## src/rtl/cfg_reg_arbiter.sv

```systemverilog
// Five-entry 8-bit configuration register bank with a boot loader and a
// two-port (A/B) arbitrated single-beat write path using req/ack handshakes.
module cfg_reg_arbiter #(
   parameter logic [7:0] DEF0       = 8'h00,
   parameter logic [7:0] DEF1       = 8'h00,
   parameter logic [7:0] DEF2       = 8'h00,
   parameter logic [7:0] DEF3       = 8'h00,
   parameter logic [7:0] DEF4       = 8'h00,
   parameter bit         FIXED_PRIO = 1'b0
) (
   input  logic       clk,
   input  logic       rst,
   input  logic       a_req,
   input  logic [6:0] a_addr,
   input  logic [7:0] a_data,
   output logic       a_ack,
   output logic       a_err,
   input  logic       b_req,
   input  logic [6:0] b_addr,
   input  logic [7:0] b_data,
   output logic       b_ack,
   output logic       b_err,
   output logic [7:0] reg0,
   output logic [7:0] reg1,
   output logic [7:0] reg2,
   output logic [7:0] reg3,
   output logic [7:0] reg4,
   output logic       upd_valid,
   output logic [2:0] upd_addr,
   output logic       busy
);

   typedef enum logic [1:0] {BOOT, IDLE, WRITE} state_t;

   state_t     state;
   logic [2:0] boot_idx;
   logic       last_b;
   logic       lat_b;
   logic [6:0] lat_addr;
   logic [7:0] lat_data;
   logic [7:0] bank [5];
   logic       grant_b;

   function automatic logic [7:0] boot_value(input logic [2:0] idx);
      case (idx)
         3'd0:    boot_value = DEF0;
         3'd1:    boot_value = DEF1;
         3'd2:    boot_value = DEF2;
         3'd3:    boot_value = DEF3;
         3'd4:    boot_value = DEF4;
         default: boot_value = 8'h00;
      endcase
   endfunction

   // On a tie, round-robin hands the grant to whichever port did not win last.
   always_comb begin
      grant_b = 1'b0;
      if (b_req && !a_req)
         grant_b = 1'b1;
      else if (a_req && b_req)
         grant_b = FIXED_PRIO ? 1'b0 : !last_b;
   end

   always_ff @(posedge clk) begin
      if (rst) begin
         state     <= BOOT;
         boot_idx  <= 3'd0;
         last_b    <= 1'b1;
         a_ack     <= 1'b0;
         a_err     <= 1'b0;
         b_ack     <= 1'b0;
         b_err     <= 1'b0;
         upd_valid <= 1'b0;
         upd_addr  <= 3'd0;
         busy      <= 1'b1;
         for (int i = 0; i < 5; i++)
            bank[i] <= 8'h00;
      end else begin
         a_ack     <= 1'b0;
         a_err     <= 1'b0;
         b_ack     <= 1'b0;
         b_err     <= 1'b0;
         upd_valid <= 1'b0;
         case (state)
            BOOT: begin
               bank[boot_idx] <= boot_value(boot_idx);
               upd_valid      <= 1'b1;
               upd_addr       <= boot_idx;
               if (boot_idx == 3'd4) begin
                  state <= IDLE;
                  busy  <= 1'b0;
               end else begin
                  boot_idx <= boot_idx + 3'd1;
               end
            end
            IDLE: begin
               if (a_req || b_req) begin
                  lat_b    <= grant_b;
                  lat_addr <= grant_b ? b_addr : a_addr;
                  lat_data <= grant_b ? b_data : a_data;
                  last_b   <= grant_b;
                  state    <= WRITE;
                  busy     <= 1'b1;
               end
            end
            WRITE: begin
               // Out-of-range addresses are acknowledged with err and write nothing.
               if (lat_addr <= 7'd4) begin
                  bank[lat_addr[2:0]] <= lat_data;
                  upd_valid           <= 1'b1;
                  upd_addr            <= lat_addr[2:0];
               end
               if (lat_b) begin
                  b_ack <= 1'b1;
                  b_err <= (lat_addr > 7'd4);
               end else begin
                  a_ack <= 1'b1;
                  a_err <= (lat_addr > 7'd4);
               end
               state <= IDLE;
               busy  <= 1'b0;
            end
            default: begin
               state    <= BOOT;
               boot_idx <= 3'd0;
               busy     <= 1'b1;
            end
         endcase
      end
   end

   assign reg0 = bank[0];
   assign reg1 = bank[1];
   assign reg2 = bank[2];
   assign reg3 = bank[3];
   assign reg4 = bank[4];

endmodule
```

## config.mk

```make
export PLATFORM = ihp-sg13g2
export DESIGN_NAME = cfg_reg_arbiter
export DESIGN_NICKNAME = d
export VERILOG_FILES = /design/src/rtl/cfg_reg_arbiter.sv
export SDC_FILE = /design/constraint.sdc
export NUM_CORES = 1
export LEC_CHECK = 0
export BUFFER_PORTS_ARGS = -buffer_cell sg13g2_buf_4
export CORE_ASPECT_RATIO = 0.6
export CORE_MARGIN = 24
export CORE_UTILIZATION = 49
export DETAILED_ROUTE_END_ITERATION = 7
export GPL_ROUTABILITY_DRIVEN = 0
export PLACE_DENSITY_LB_ADDON = 0.12
export SYNTH_ARGS = -nofsm -noshare
export SYNTH_HDL_FRONTEND = slang
export SYNTH_SLANG_ARGS = --single-unit
```

## constraint.sdc

```tcl
create_clock -name clk -period 1.7 [get_ports clk]
set_clock_uncertainty 0.15 [all_clocks]
set_input_delay 0.34 -clock clk [delete_from_list [all_inputs] [get_ports clk]]
set_output_delay 0.34 -clock clk [all_outputs]
set_load 0.05 [all_outputs]
```

==> parameters.txt, run 1 <==
Parameter                              Value

Die
  Core Footprint ... about 12,000 um2
  Initial Util ... 0.512
  Die area ... around 26,000 um2
  Core Rows ... 22
  Die height ... around 130 um
  I/O Pins ... 83
  Die Width ... about 190 um
  Count of inserted tapcells ... 0

Worst setup path
  Maximum fanout along the worst path ... 8
  Kind of launch point of the worst setup path ... flip-flop
  Worst Path Class, Setup ... reg -> reg
  Critical path data required time ... roughly 1.7 ns
  Worst endpoint data arrival time ... 1.67 ns
  Nature of the critical path endpoint ... flip-flop

Place
  Post-placement worst setup slack ... -0.110 ns
  Cell area reported after detailed placement ... around 8000 um2
  Placed wire-length estimate ... slightly above 10,000 um
  Number of I/O port buffers ... roughly 80

GRT
  GRT Util Overall ... 0.0697
  Vias in the first global route ... roughly 2,800
  Pin count of the biggest net entering global routing ... 17
  Overall overflow remaining after global route ... 0
  Antenna violations before repair ... 0
  Global-route wire length before repair ... around 20,000 um

Cells and area
  Multi-input logic area ... around 2400 um2
  Layout overhead on the synthesized area ... 43.6%
  Cell area after layout ... a little under 9000 um2
  Utilization of the core after routing ... 0.735
  Register cell area after layout ... approximately 3500 um2
  Fill cell total of the finished layout ... a little over 500
  Antenna diode count ... 0
  Final Net Count ... ~540
  Share of post-route cells with drive strength above 1 ... 0.232

Timing
  Post-route fraction of the period consumed by the critical path ... 0.971
  Maximum clock frequency ... 0.606 GHz
  Max-slew violation count ... 0
  Max-fanout violation count ... 1
  Worst Setup Slack, final ... 0.0497 ns
  Tightest Pin Transition ... just over 0.2 ns
  Minimum period implied by the final worst setup slack ... 1.65 ns
  Final hold viol count ... 0
  RSZ-0062 raised after global routing ... yes
  Worst slew margin ... 0.918
  Final-report setup violation count ... 0

Clock tree
  Clock Path Buffers ... 2
  Deepest level of the CTS H-tree ... 4
  Root cell of the clock tree ... sg13g2_buf_8
  Number of buffers created by CTS ... 17
  Clock tree from TritonCTS ... done
  CTS sink cnt ... approximately 70
  Clk slew on worst S/H paths ... about 0.030 ns
  Source-to-sink clock delay at the later pin of the worst-skew pair ... 0.29 ns

Power and ir drop
  Maximum vdd drop ... between 6 and 7 mV
  Leakage component of the power ... 275 nW
  Post-layout total power ... 0.00592 W
  Power density over the cells ... ~670 nW/um2

Synthesis
  Area of the mapped netlist ... ~6100 um2
  Synthesized netlist cell count ... 318
  Warnings from Yosys ... 1
  Synth unique cells ... 26
  Flip-flop and latch count after synthesis ... between 70 and 80
  Sequential element share of the synthesized area ... 0.566
  Average size of a mapped cell ... roughly 19 um2

Drt
  Final routed wirelength across all metal layers ... roughly 13,000 um
  Detailed-route via count ... between 2,000 and 3,000
  Routed wl Metal4 ... just under 70 um
  Initial detailed-routing violation count ... 110
  Via-to-Cell Ratio ... between 5 and 6
  Total iterations of the first detailed-routing run ... 4
  DR WL/cell ... between 20 and 30 um
  DRC Markers ... 0
  DRT Metal2 WL ... between 6000 and 7000 um
  Detail Route Antenna Nets ... 0
  Routed wire length on Metal3 ... slightly below 7000 um

Outcome
  Run status ... finished with violations
  Failing checks ... max-fanout violations

Run
  Max_cap viols ... 0

Worst hold path
  Worst min-delay path class ... in -> reg
worst max-delay path: stages, from the launching register on:
cell and delay, ns:
sg13g2_dfrbpq_2 0.18, sg13g2_nor4_2 0.19, sg13g2_and4_2 0.24, sg13g2_buf_2 0.09, sg13g2_mux2_2 0.19, sg13g2_nor4_2 0.19, sg13g2_buf_8 0.14, sg13g2_mux2_1 0.16
Yosys cell counts, drive strengths merged:
cell | n | share of area
a21o | 1 | 0.0021
a21oi | 36 | 0.053
a22oi | 1 | 0.0018
and2 | 29 | 0.043
and3 | 1 | 0.0021
and4 | 1 | 0.0024
buf | 19 | 0.032
dfrbpq | 71 | 0.57
inv | 7 | 0.0062
mux2 | 48 | 0.14
nand2 | 9 | 0.011
nand2b | 2 | 0.0030
nand3 | 6 | 0.0089
nand3b | 2 | 0.0041
nor2 | 27 | 0.032
nor2b | 41 | 0.061
nor3 | 4 | 0.0059
nor4 | 2 | 0.0071
o21ai | 9 | 0.013
or2 | 1 | 0.0018
tiehi | 1 | 0.0012
layout make-up:
type	count	share of cell area
inverter	7	0.00493
clock buffer	23	0.0898
tie	71	0.0584
multi-input combinational	220	0.275
timing repair buffer	116	0.171
sequential	71	0.395
clock inverter	9	0.00555
sequential cells by signal (all words and copies together) (netlist names), 2 cells and up:
register / flops
lat_data: 8
bank: 40
boot_idx: 3
state: 2
upd_addr: 3
lat_addr: 7
power by group:
part	switching, W	internal, W	total [W]
Sequential	0.000119	0.00263	0.00275
Combinational	0.000550	0.000566	0.00112
Clock	0.000596	0.00146	0.00206
metal layers:
| metal | track usage | up-vias | part of all wire |
|---|---|---|---|
| Metal2 | 0.149 | 1154 | 0.47 |
| Metal5 | 0 | - | 0 |
| Metal4 | 0 | 0 | 0.0052 |
| Metal3 | 0.131 | 20 | 0.52 |
| Metal1 | - | 1438 | - |
final timing paths:
check | startpoint | to | slack, ns | cells after the start
worst max register to register | lat_addr[4]$_DFFE_PP_ | bank[2][2]$_SDFFCE_PN0P_ | 0.05 | 7
worst min-delay path | a_addr[3] | lat_addr[3]$_DFFE_PP_ | 0.11 | 3
worst min register to register | lat_data[5]$_DFFE_PP_ | lat_data[5]$_DFFE_PP_ | 0.15 | 2
worst max-delay path | lat_addr[4]$_DFFE_PP_ | bank[2][2]$_SDFFCE_PN0P_ | 0.05 | 7
through the flow:
stage | setup TNS, ns | hold WS (ns) | instances
finish | 0 | 0.106 | 517
global route | -0.460 | 0.0790 | 517
CTS | 0 | 0.0910 | 515
detailed placement | -0.796 | 0.145 | 482
global placement | -0.242 | 0.144 | 482
floorplan | -0.112 | 0.104 | 388
logic make-up after synthesis:
kind of cell | count (synthesis) | share of synthesized area
buffers and inverters | 26 | 0.0381
and+or+nand+nor | 125 | 0.182
DFF | 71 | 0.566
other | 1 | 0.00118
AOI/OAI and AO/OA | 47 | 0.0702
muxes | 48 | 0.143
layout by cell type (no fill, tap or decap), drive strengths merged, types with 2 or more instances in the layout:
master,n
a21oi,36
and2,29
buf,139
dfrbpq,71
inv,16
mux2,48
nand2,9
nand2b,2
nand3,6
nand3b,2
nor2,27
nor2b,41
nor3,4
nor4,2
o21ai,9
tiehi,71
repair_timing:
action / 4_1_cts / 5_1_grt
cloned: 0 / 0
pin swaps: 0 / 3
setup endpoints to repair: 8 / 10
hold buffers: 0 / 0
setup buffers: 1 / 2
resized for setup: 0 / 4
Power figures use the tool's default switching activity.
==> inputs of run 2 (changes only) <==
- SETUP_SLACK_MARGIN: default -> 0.5
==> parameters.txt, run 2 (same netlist as run 1, synthesis figures left out) <==
Parameter                              Value

Worst setup path
  Kind of cell adding the most delay to the critical path ... simple AND/OR/NAND/NOR gates
  Worst Path Class, Setup ... reg -> reg
  Worst endpoint data arrival time ... ~1.6 ns
  Kind of launch point of the worst setup path ... flip-flop
  Maximum fanout along the worst path ... 8
  Nature of the critical path endpoint ... flip-flop
  Library cell appearing most often on the critical path ... sg13g2_buf_8
  Critical-path cell with the highest stage delay ... sg13g2_and4_2
  Crit-path cells ... nor4_2, and4_2, buf_2, buf_8, mux2_2, nand3_1, buf_8, mux2_1
  Buf+Inv Stages, Crit Path ... 3
  Critical path data required time ... 1.72 ns
  Maximum cell stage delay along the critical path ... between 0.2 and 0.3 ns

Die
  Die area ... ~26,000 um2
  Die height ... roughly 130 um
  Core Rows ... 22
  I/O Pins ... 83
  Count of inserted tapcells ... 0
  Core Footprint ... ~12,000 um2
  Die Width ... around 190 um
  Initial Util ... 0.512

Power and ir drop
  Sw Share ... 0.217
  Int Pwr ... between 0.004 and 0.005 W
  Comb power frac ... 0.211
  Switching component of the power ... 0.00132 W
  Leakage component of the power ... around 260 nW
  Portion of total power attributed to the clock network ... 0.339
  Maximum vdd drop ... between 6 and 7 mV
  Share of power burned in registers ... 0.451
  Power density over the cells ... between 600 and 700 nW/um2

Drt
  DRT Metal2 WL ... approximately 6400 um
  Routed wl Metal4 ... between 100 and 150 um
  Total iterations of the first detailed-routing run ... 4
  Via-to-Cell Ratio ... around 5
  Detailed-route via count ... about 2,700
  Final routed wirelength across all metal layers ... ~13,000 um
  Routed wire length on Metal3 ... roughly 6800 um
  DRC Markers ... 0
  DR WL/cell ... around 25 um
  Top sig layer ... Metal5
  Detail Route Antenna Nets ... 0
  Initial detailed-routing violation count ... about 150

GRT
  GRT Util Overall ... 0.0705
  Vias in the first global route ... approximately 2,900
  Pin count of the biggest net entering global routing ... 17
  Antenna violations before repair ... 0
  Overall overflow remaining after global route ... 0
  Global-route wire length before repair ... ~20,000 um

Timing
  Max-slew violation count ... 0
  Post-route fraction of the period consumed by the critical path ... 0.947
  Worst slew margin ... 0.922
  Final hold viol count ... 0
  Tightest Pin Transition ... 0.195 ns
  Maximum clock frequency ... slightly above 0.6 GHz
  Final-report setup violation count ... 0
  RSZ-0062 raised after global routing ... yes
  Minimum period implied by the final worst setup slack ... around 1.6 ns
  Max-fanout violation count ... 1

Place
  Number of I/O port buffers ... between 80 and 90
  Cell area reported after detailed placement ... ~8000 um2
  Total placed cells including tap cells ... ~480
  Placed wire-length estimate ... between 10,000 and 15,000 um

Cells and area
  Final std cells w/o fill ... approximately 530
  Largest registers ... bank x40, lat_data x8, lat_addr x7
  Top library cells by usage in the layout, fill and taps aside ... 86 x sg13g2_buf_4, 71 x sg13g2_tiehi, 69 x sg13g2_dfrbpq_1
  Cell area after layout ... between 9000 and 10,000 um2
  Flip-flop count of the largest register after layout ... 40
  Share of post-route cells with drive strength above 1 ... 0.271
  Antenna diode count ... 0
  Final Net Count ... 552
  Layout overhead on the synthesized area ... 47.8%
  Top reg by flops ... bank
  Most frequent standard cell in the layout excluding fill and tap cells ... sg13g2_buf_4

Worst hold path
  Worst min-delay path class ... in -> reg

Clock tree
  Clock Path Buffers ... 2
  Number of buffers created by CTS ... 17
  Deepest level of the CTS H-tree ... 4
  Source-to-sink clock delay at the later pin of the worst-skew pair ... 0.29 ns
  Clk slew on worst S/H paths ... ~0.03 ns
  Root cell of the clock tree ... sg13g2_buf_8
  Clock tree from TritonCTS ... done
  CTS sink cnt ... between 70 and 80

Outcome
  Run status ... finished with violations
  Failing checks ... max-fanout violations

Run
  Max_cap viols ... 0
-- run 2: cell count changes in the layout (fill, tap and decap cells not counted), sizes merged --
| cell | previous run | this run |
|---|---|---|
| buf | 139 | 153 |
-- run 2: tightest hold or removal path: cells and delay by family --
kind,cells,cell delay (ns)
buf+inv,1,0.06
compound gates,2,0.13
-- run 2: power groups by stage --
stage	registers [W]	logic (W)	clock network [W]
after floorplan	0.00280	0.000736	0
after global placement	0.00275	0.00106	0
after detailed placement	0.00276	0.00108	0
after CTS	0.00274	0.00119	0.00209
after global routing	0.00277	0.00140	0.00216
final	0.00274	0.00128	0.00206
-- run 2: routing by layer --
layer,vias to the layer above,GRT usage
Metal1,1470,-
Metal2,1177,0.152
Metal3,32,0.132
Metal4,2,0
Metal5,-,0
-- run 2: cell type report --
type / instances / area, um2
clock buffer: 23 / 793
clock inverter: 9 / 49.0
fill: 506 / 2930
inverter: 7 / 45.4
multi-input combinational: 220 / 2470
sequential: 71 / 3480
tie: 71 / 515
timing repair buffer: 130 / 1730
-- run 2: repair_timing --
item	CTS	global route
hold buffers	0	0
setup endpoints to repair	59	62
gates cloned	0	0
resized for setup	15	23
pin swaps	1	1
setup buffers	14	2
-- run 2: per-stage QoR --
| step | utilization | worst slack, ns | power (W) | hold slack (ns) | setup TNS, ns |
|---|---|---|---|---|---|
| after floorplan | - | -0.0139 | 0.00354 | 0.104 | -0.112 |
| after global placement | 0.661 | -0.0422 | 0.00381 | 0.143 | -0.328 |
| after detailed placement | 0.661 | -0.0801 | 0.00385 | 0.142 | -0.595 |
| after CTS | 0.745 | 0.115 | 0.00602 | 0.0974 | 0 |
| after global routing | 0.756 | -0.0212 | 0.00633 | 0.104 | -0.121 |
| final | 0.756 | 0.0899 | 0.00609 | 0.112 | 0 |
-- run 2: path summary, 6_finish.rpt --
kind	start	slack [ns]	cells past startpoint	to
worst max-delay path	lat_addr[4]$_DFFE_PP_	0.09	8	bank[1][2]$_SDFFCE_PN0P_
worst min-delay path	a_addr[5]	0.11	3	lat_addr[5]$_DFFE_PP_
worst max register to register	lat_addr[4]$_DFFE_PP_	0.09	8	bank[1][2]$_SDFFCE_PN0P_
worst min register to register	upd_addr[0]$_SDFFE_PP0P_	0.15	2	upd_addr[0]$_SDFFE_PP0P_
==> inputs of run 3 (changes only) <==
==> constraint.sdc (replaced) <==
create_clock -name clk -period 1.7 [get_ports clk]
set_clock_uncertainty 0.15 [all_clocks]
set_input_delay 0.085 -clock clk [delete_from_list [all_inputs] [get_ports clk]]
set_output_delay 0.085 -clock clk [all_outputs]
set_load 0.05 [all_outputs]
==> parameters.txt, run 3 (same netlist as run 1, synthesis figures left out) <==
Parameter                              Value

Worst setup path
  Library cell appearing most often on the critical path ... sg13g2_buf_1
  Critical path data required time ... about 1.7 ns
  Path depth of the worst reg2reg path ... 14
  Maximum cell stage delay along the critical path ... about 0.19 ns
  Maximum fanout along the worst path ... 2
  Nature of the critical path endpoint ... flip-flop
  Critical-path cell with the highest stage delay ... sg13g2_dfrbpq_2
  R2R Path End ... a_err$_SDFF_PP0_
  Worst Path Class, Setup ... reg -> reg
  Worst endpoint data arrival time ... roughly 1.7 ns
  Flop-to-flop setup slack ... about 0.03 ns
  Reg-to-reg critical path startpoint ... lat_addr[5]$_DFFE_PP_
  Crit-path cells ... nor4_2, buf_1, buf_1, buf_1, buf_1, buf_1, buf_1, buf_1, buf_1, buf_1, buf_1, buf_2, nand2_2, and2_1
  Kind of launch point of the worst setup path ... flip-flop

GRT
  Overall overflow remaining after global route ... 0
  Pin count of the biggest net entering global routing ... 17
  Global-route wire length before repair ... about 23,000 um
  Vias in the first global route ... roughly 3,200
  GRT Util Overall ... 0.0791
  Antenna violations before repair ... 0

Die
  Die area ... about 26,000 um2
  Die height ... 135 um
  Count of inserted tapcells ... 0
  Die Width ... between 150 and 200 um
  Core Rows ... 22
  Initial Util ... 0.512
  I/O Pins ... 83
  Core Footprint ... approximately 12,000 um2

Cells and area
  Cell area after layout ... ~9700 um2
  Utilization of the core after routing ... 0.804
  Flip-flop count of the largest register after layout ... 40
  Most frequent standard cell in the layout excluding fill and tap cells ... sg13g2_buf_4
  Largest registers ... bank x40, lat_data x8, lat_addr x7
  Share of post-route cells with drive strength above 1 ... 0.253
  Layout overhead on the synthesized area ... 57.2%
  Antenna diode count ... 0
  Top reg by flops ... bank
  Final Net Count ... 595
  Top library cells by usage in the layout, fill and taps aside ... 84 x sg13g2_buf_4, 71 x sg13g2_tiehi, 68 x sg13g2_dfrbpq_1

Drt
  Detail Route Antenna Nets ... 0
  Final routed wirelength across all metal layers ... 15,100 um
  Total iterations of the first detailed-routing run ... 4
  Detailed-route via count ... 2,996
  Via-to-Cell Ratio ... about 5.2
  DRC Markers ... 0
  DR WL/cell ... approximately 26 um
  Initial detailed-routing violation count ... roughly 220

Timing
  Final-report setup violation count ... 0
  RSZ-0062 raised after global routing ... yes
  Max-slew violation count ... 0
  Final hold viol count ... 0
  Tightest Pin Transition ... ~0.18 ns
  Maximum clock frequency ... 0.599 GHz
  Worst slew margin ... 0.930
  Accumulated negative setup slack ... 0 ns
  Minimum period implied by the final worst setup slack ... roughly 1.7 ns
  Max-fanout violation count ... 1
  Worst-case hold slack ... 0.0670 ns
  Post-route fraction of the period consumed by the critical path ... 0.982

Clock tree
  Clock tree from TritonCTS ... done
  Root cell of the clock tree ... sg13g2_buf_8
  Number of buffers created by CTS ... 17
  Clock Path Buffers ... 2
  CTS sink cnt ... just over 70
  Source-to-sink clock delay at the later pin of the worst-skew pair ... 0.29 ns
  Deepest level of the CTS H-tree ... 4
  Clk slew on worst S/H paths ... around 0.03 ns

Place
  Placed wire-length estimate ... roughly 10,000 um
  Number of I/O port buffers ... 82
  Cell area reported after detailed placement ... approximately 8000 um2

Worst hold path
  Hold path endpoint ... bank[2][1]$_SDFFCE_PN0P_
  Worst min-delay path class ... in -> reg
  HP Start ... rst
  Number of cells traversed by the worst hold path ... 4

Run
  Max_cap viols ... 0

Power and ir drop
  Power density over the cells ... 638 nW/um2
  Maximum vdd drop ... 9.35 mV
  Leakage component of the power ... ~250 nW

Outcome
  Failing checks ... max-fanout violations
  Run status ... finished with violations
-- run 3: cell count changes in the layout (fill, tap and decap cells not counted), sizes merged --
cell and delta:
dlygate4sd3 +35, buf +8
-- run 3: layout make-up --
cell class | instances | area (um2)
timing repair buffer | 173 | 2310
fill | 433 | 2350
inverter | 7 | 39.9
clock buffer | 23 | 793
tie | 71 | 515
clock inverter | 9 | 49.0
multi-input combinational | 220 | 2470
sequential | 71 | 3480
-- run 3: worst max-delay path by stage --
| stage | startpoint | endpoint | slack, ns | cells after the start |
|---|---|---|---|---|
| after floorplan | state[1]$_SDFFE_PP0P_ | bank[2][0]$_SDFFCE_PN0P_ | -0.01 | 7 |
| after global placement | lat_addr[5]$_DFFE_PP_ | bank[0][6]$_SDFFCE_PN0P_ | -0.02 | 5 |
| after detailed placement | lat_addr[5]$_DFFE_PP_ | bank[1][0]$_SDFFCE_PN0P_ | -0.11 | 5 |
| after CTS | lat_addr[4]$_DFFE_PP_ | bank[2][3]$_SDFFCE_PN0P_ | 0.12 | 6 |
| after global routing | lat_addr[5]$_DFFE_PP_ | a_err$_SDFF_PP0_ | -0.06 | 14 |
| final | lat_addr[5]$_DFFE_PP_ | a_err$_SDFF_PP0_ | 0.03 | 14 |
-- run 3: stage by stage --
| step | worst slack (ns) | instances | power, W |
|---|---|---|---|
| after floorplan | -0.0139 | 388 | 0.00354 |
| after global placement | -0.0170 | 479 | 0.00376 |
| after detailed placement | -0.113 | 479 | 0.00379 |
| after CTS | 0.123 | 563 | 0.00607 |
| after global routing | -0.0561 | 574 | 0.00638 |
| final | 0.0302 | 574 | 0.00617 |
-- run 3: critical path, delay by kind of cell (launching register included) --
family | cells | cell delay (ns)
buffers and inverters | 11 | 0.90
and+or+nand+nor | 3 | 0.31
DFF | 1 | 0.19
-- run 3: what timing repair did --
item	4_1_cts	5_1_grt
hold buffers	35	0
setup buffers	17	11
resized for setup	25	15
hold endpoints to repair	21	0
endpoints found under the setup margin	59	60
pin swaps	7	5
-- run 3: metal layers --
layer	wire, um	track usage	vias up	part of all wire
Metal1	-	-	1556	-
Metal5	11	0	-	0.00073
Metal4	391	0	2	0.026
Metal2	7520	0.187	1365	0.50
Metal3	7160	0.135	73	0.47
-- run 3: where the power goes --
part | switching (W) | internal (W) | total, W
Sequential | 0.000122 | 0.00263 | 0.00276
Clock | 0.000589 | 0.00146 | 0.00205
Combinational | 0.000657 | 0.000703 | 0.00136
Total | 0.00137 | 0.00480 | 0.00617
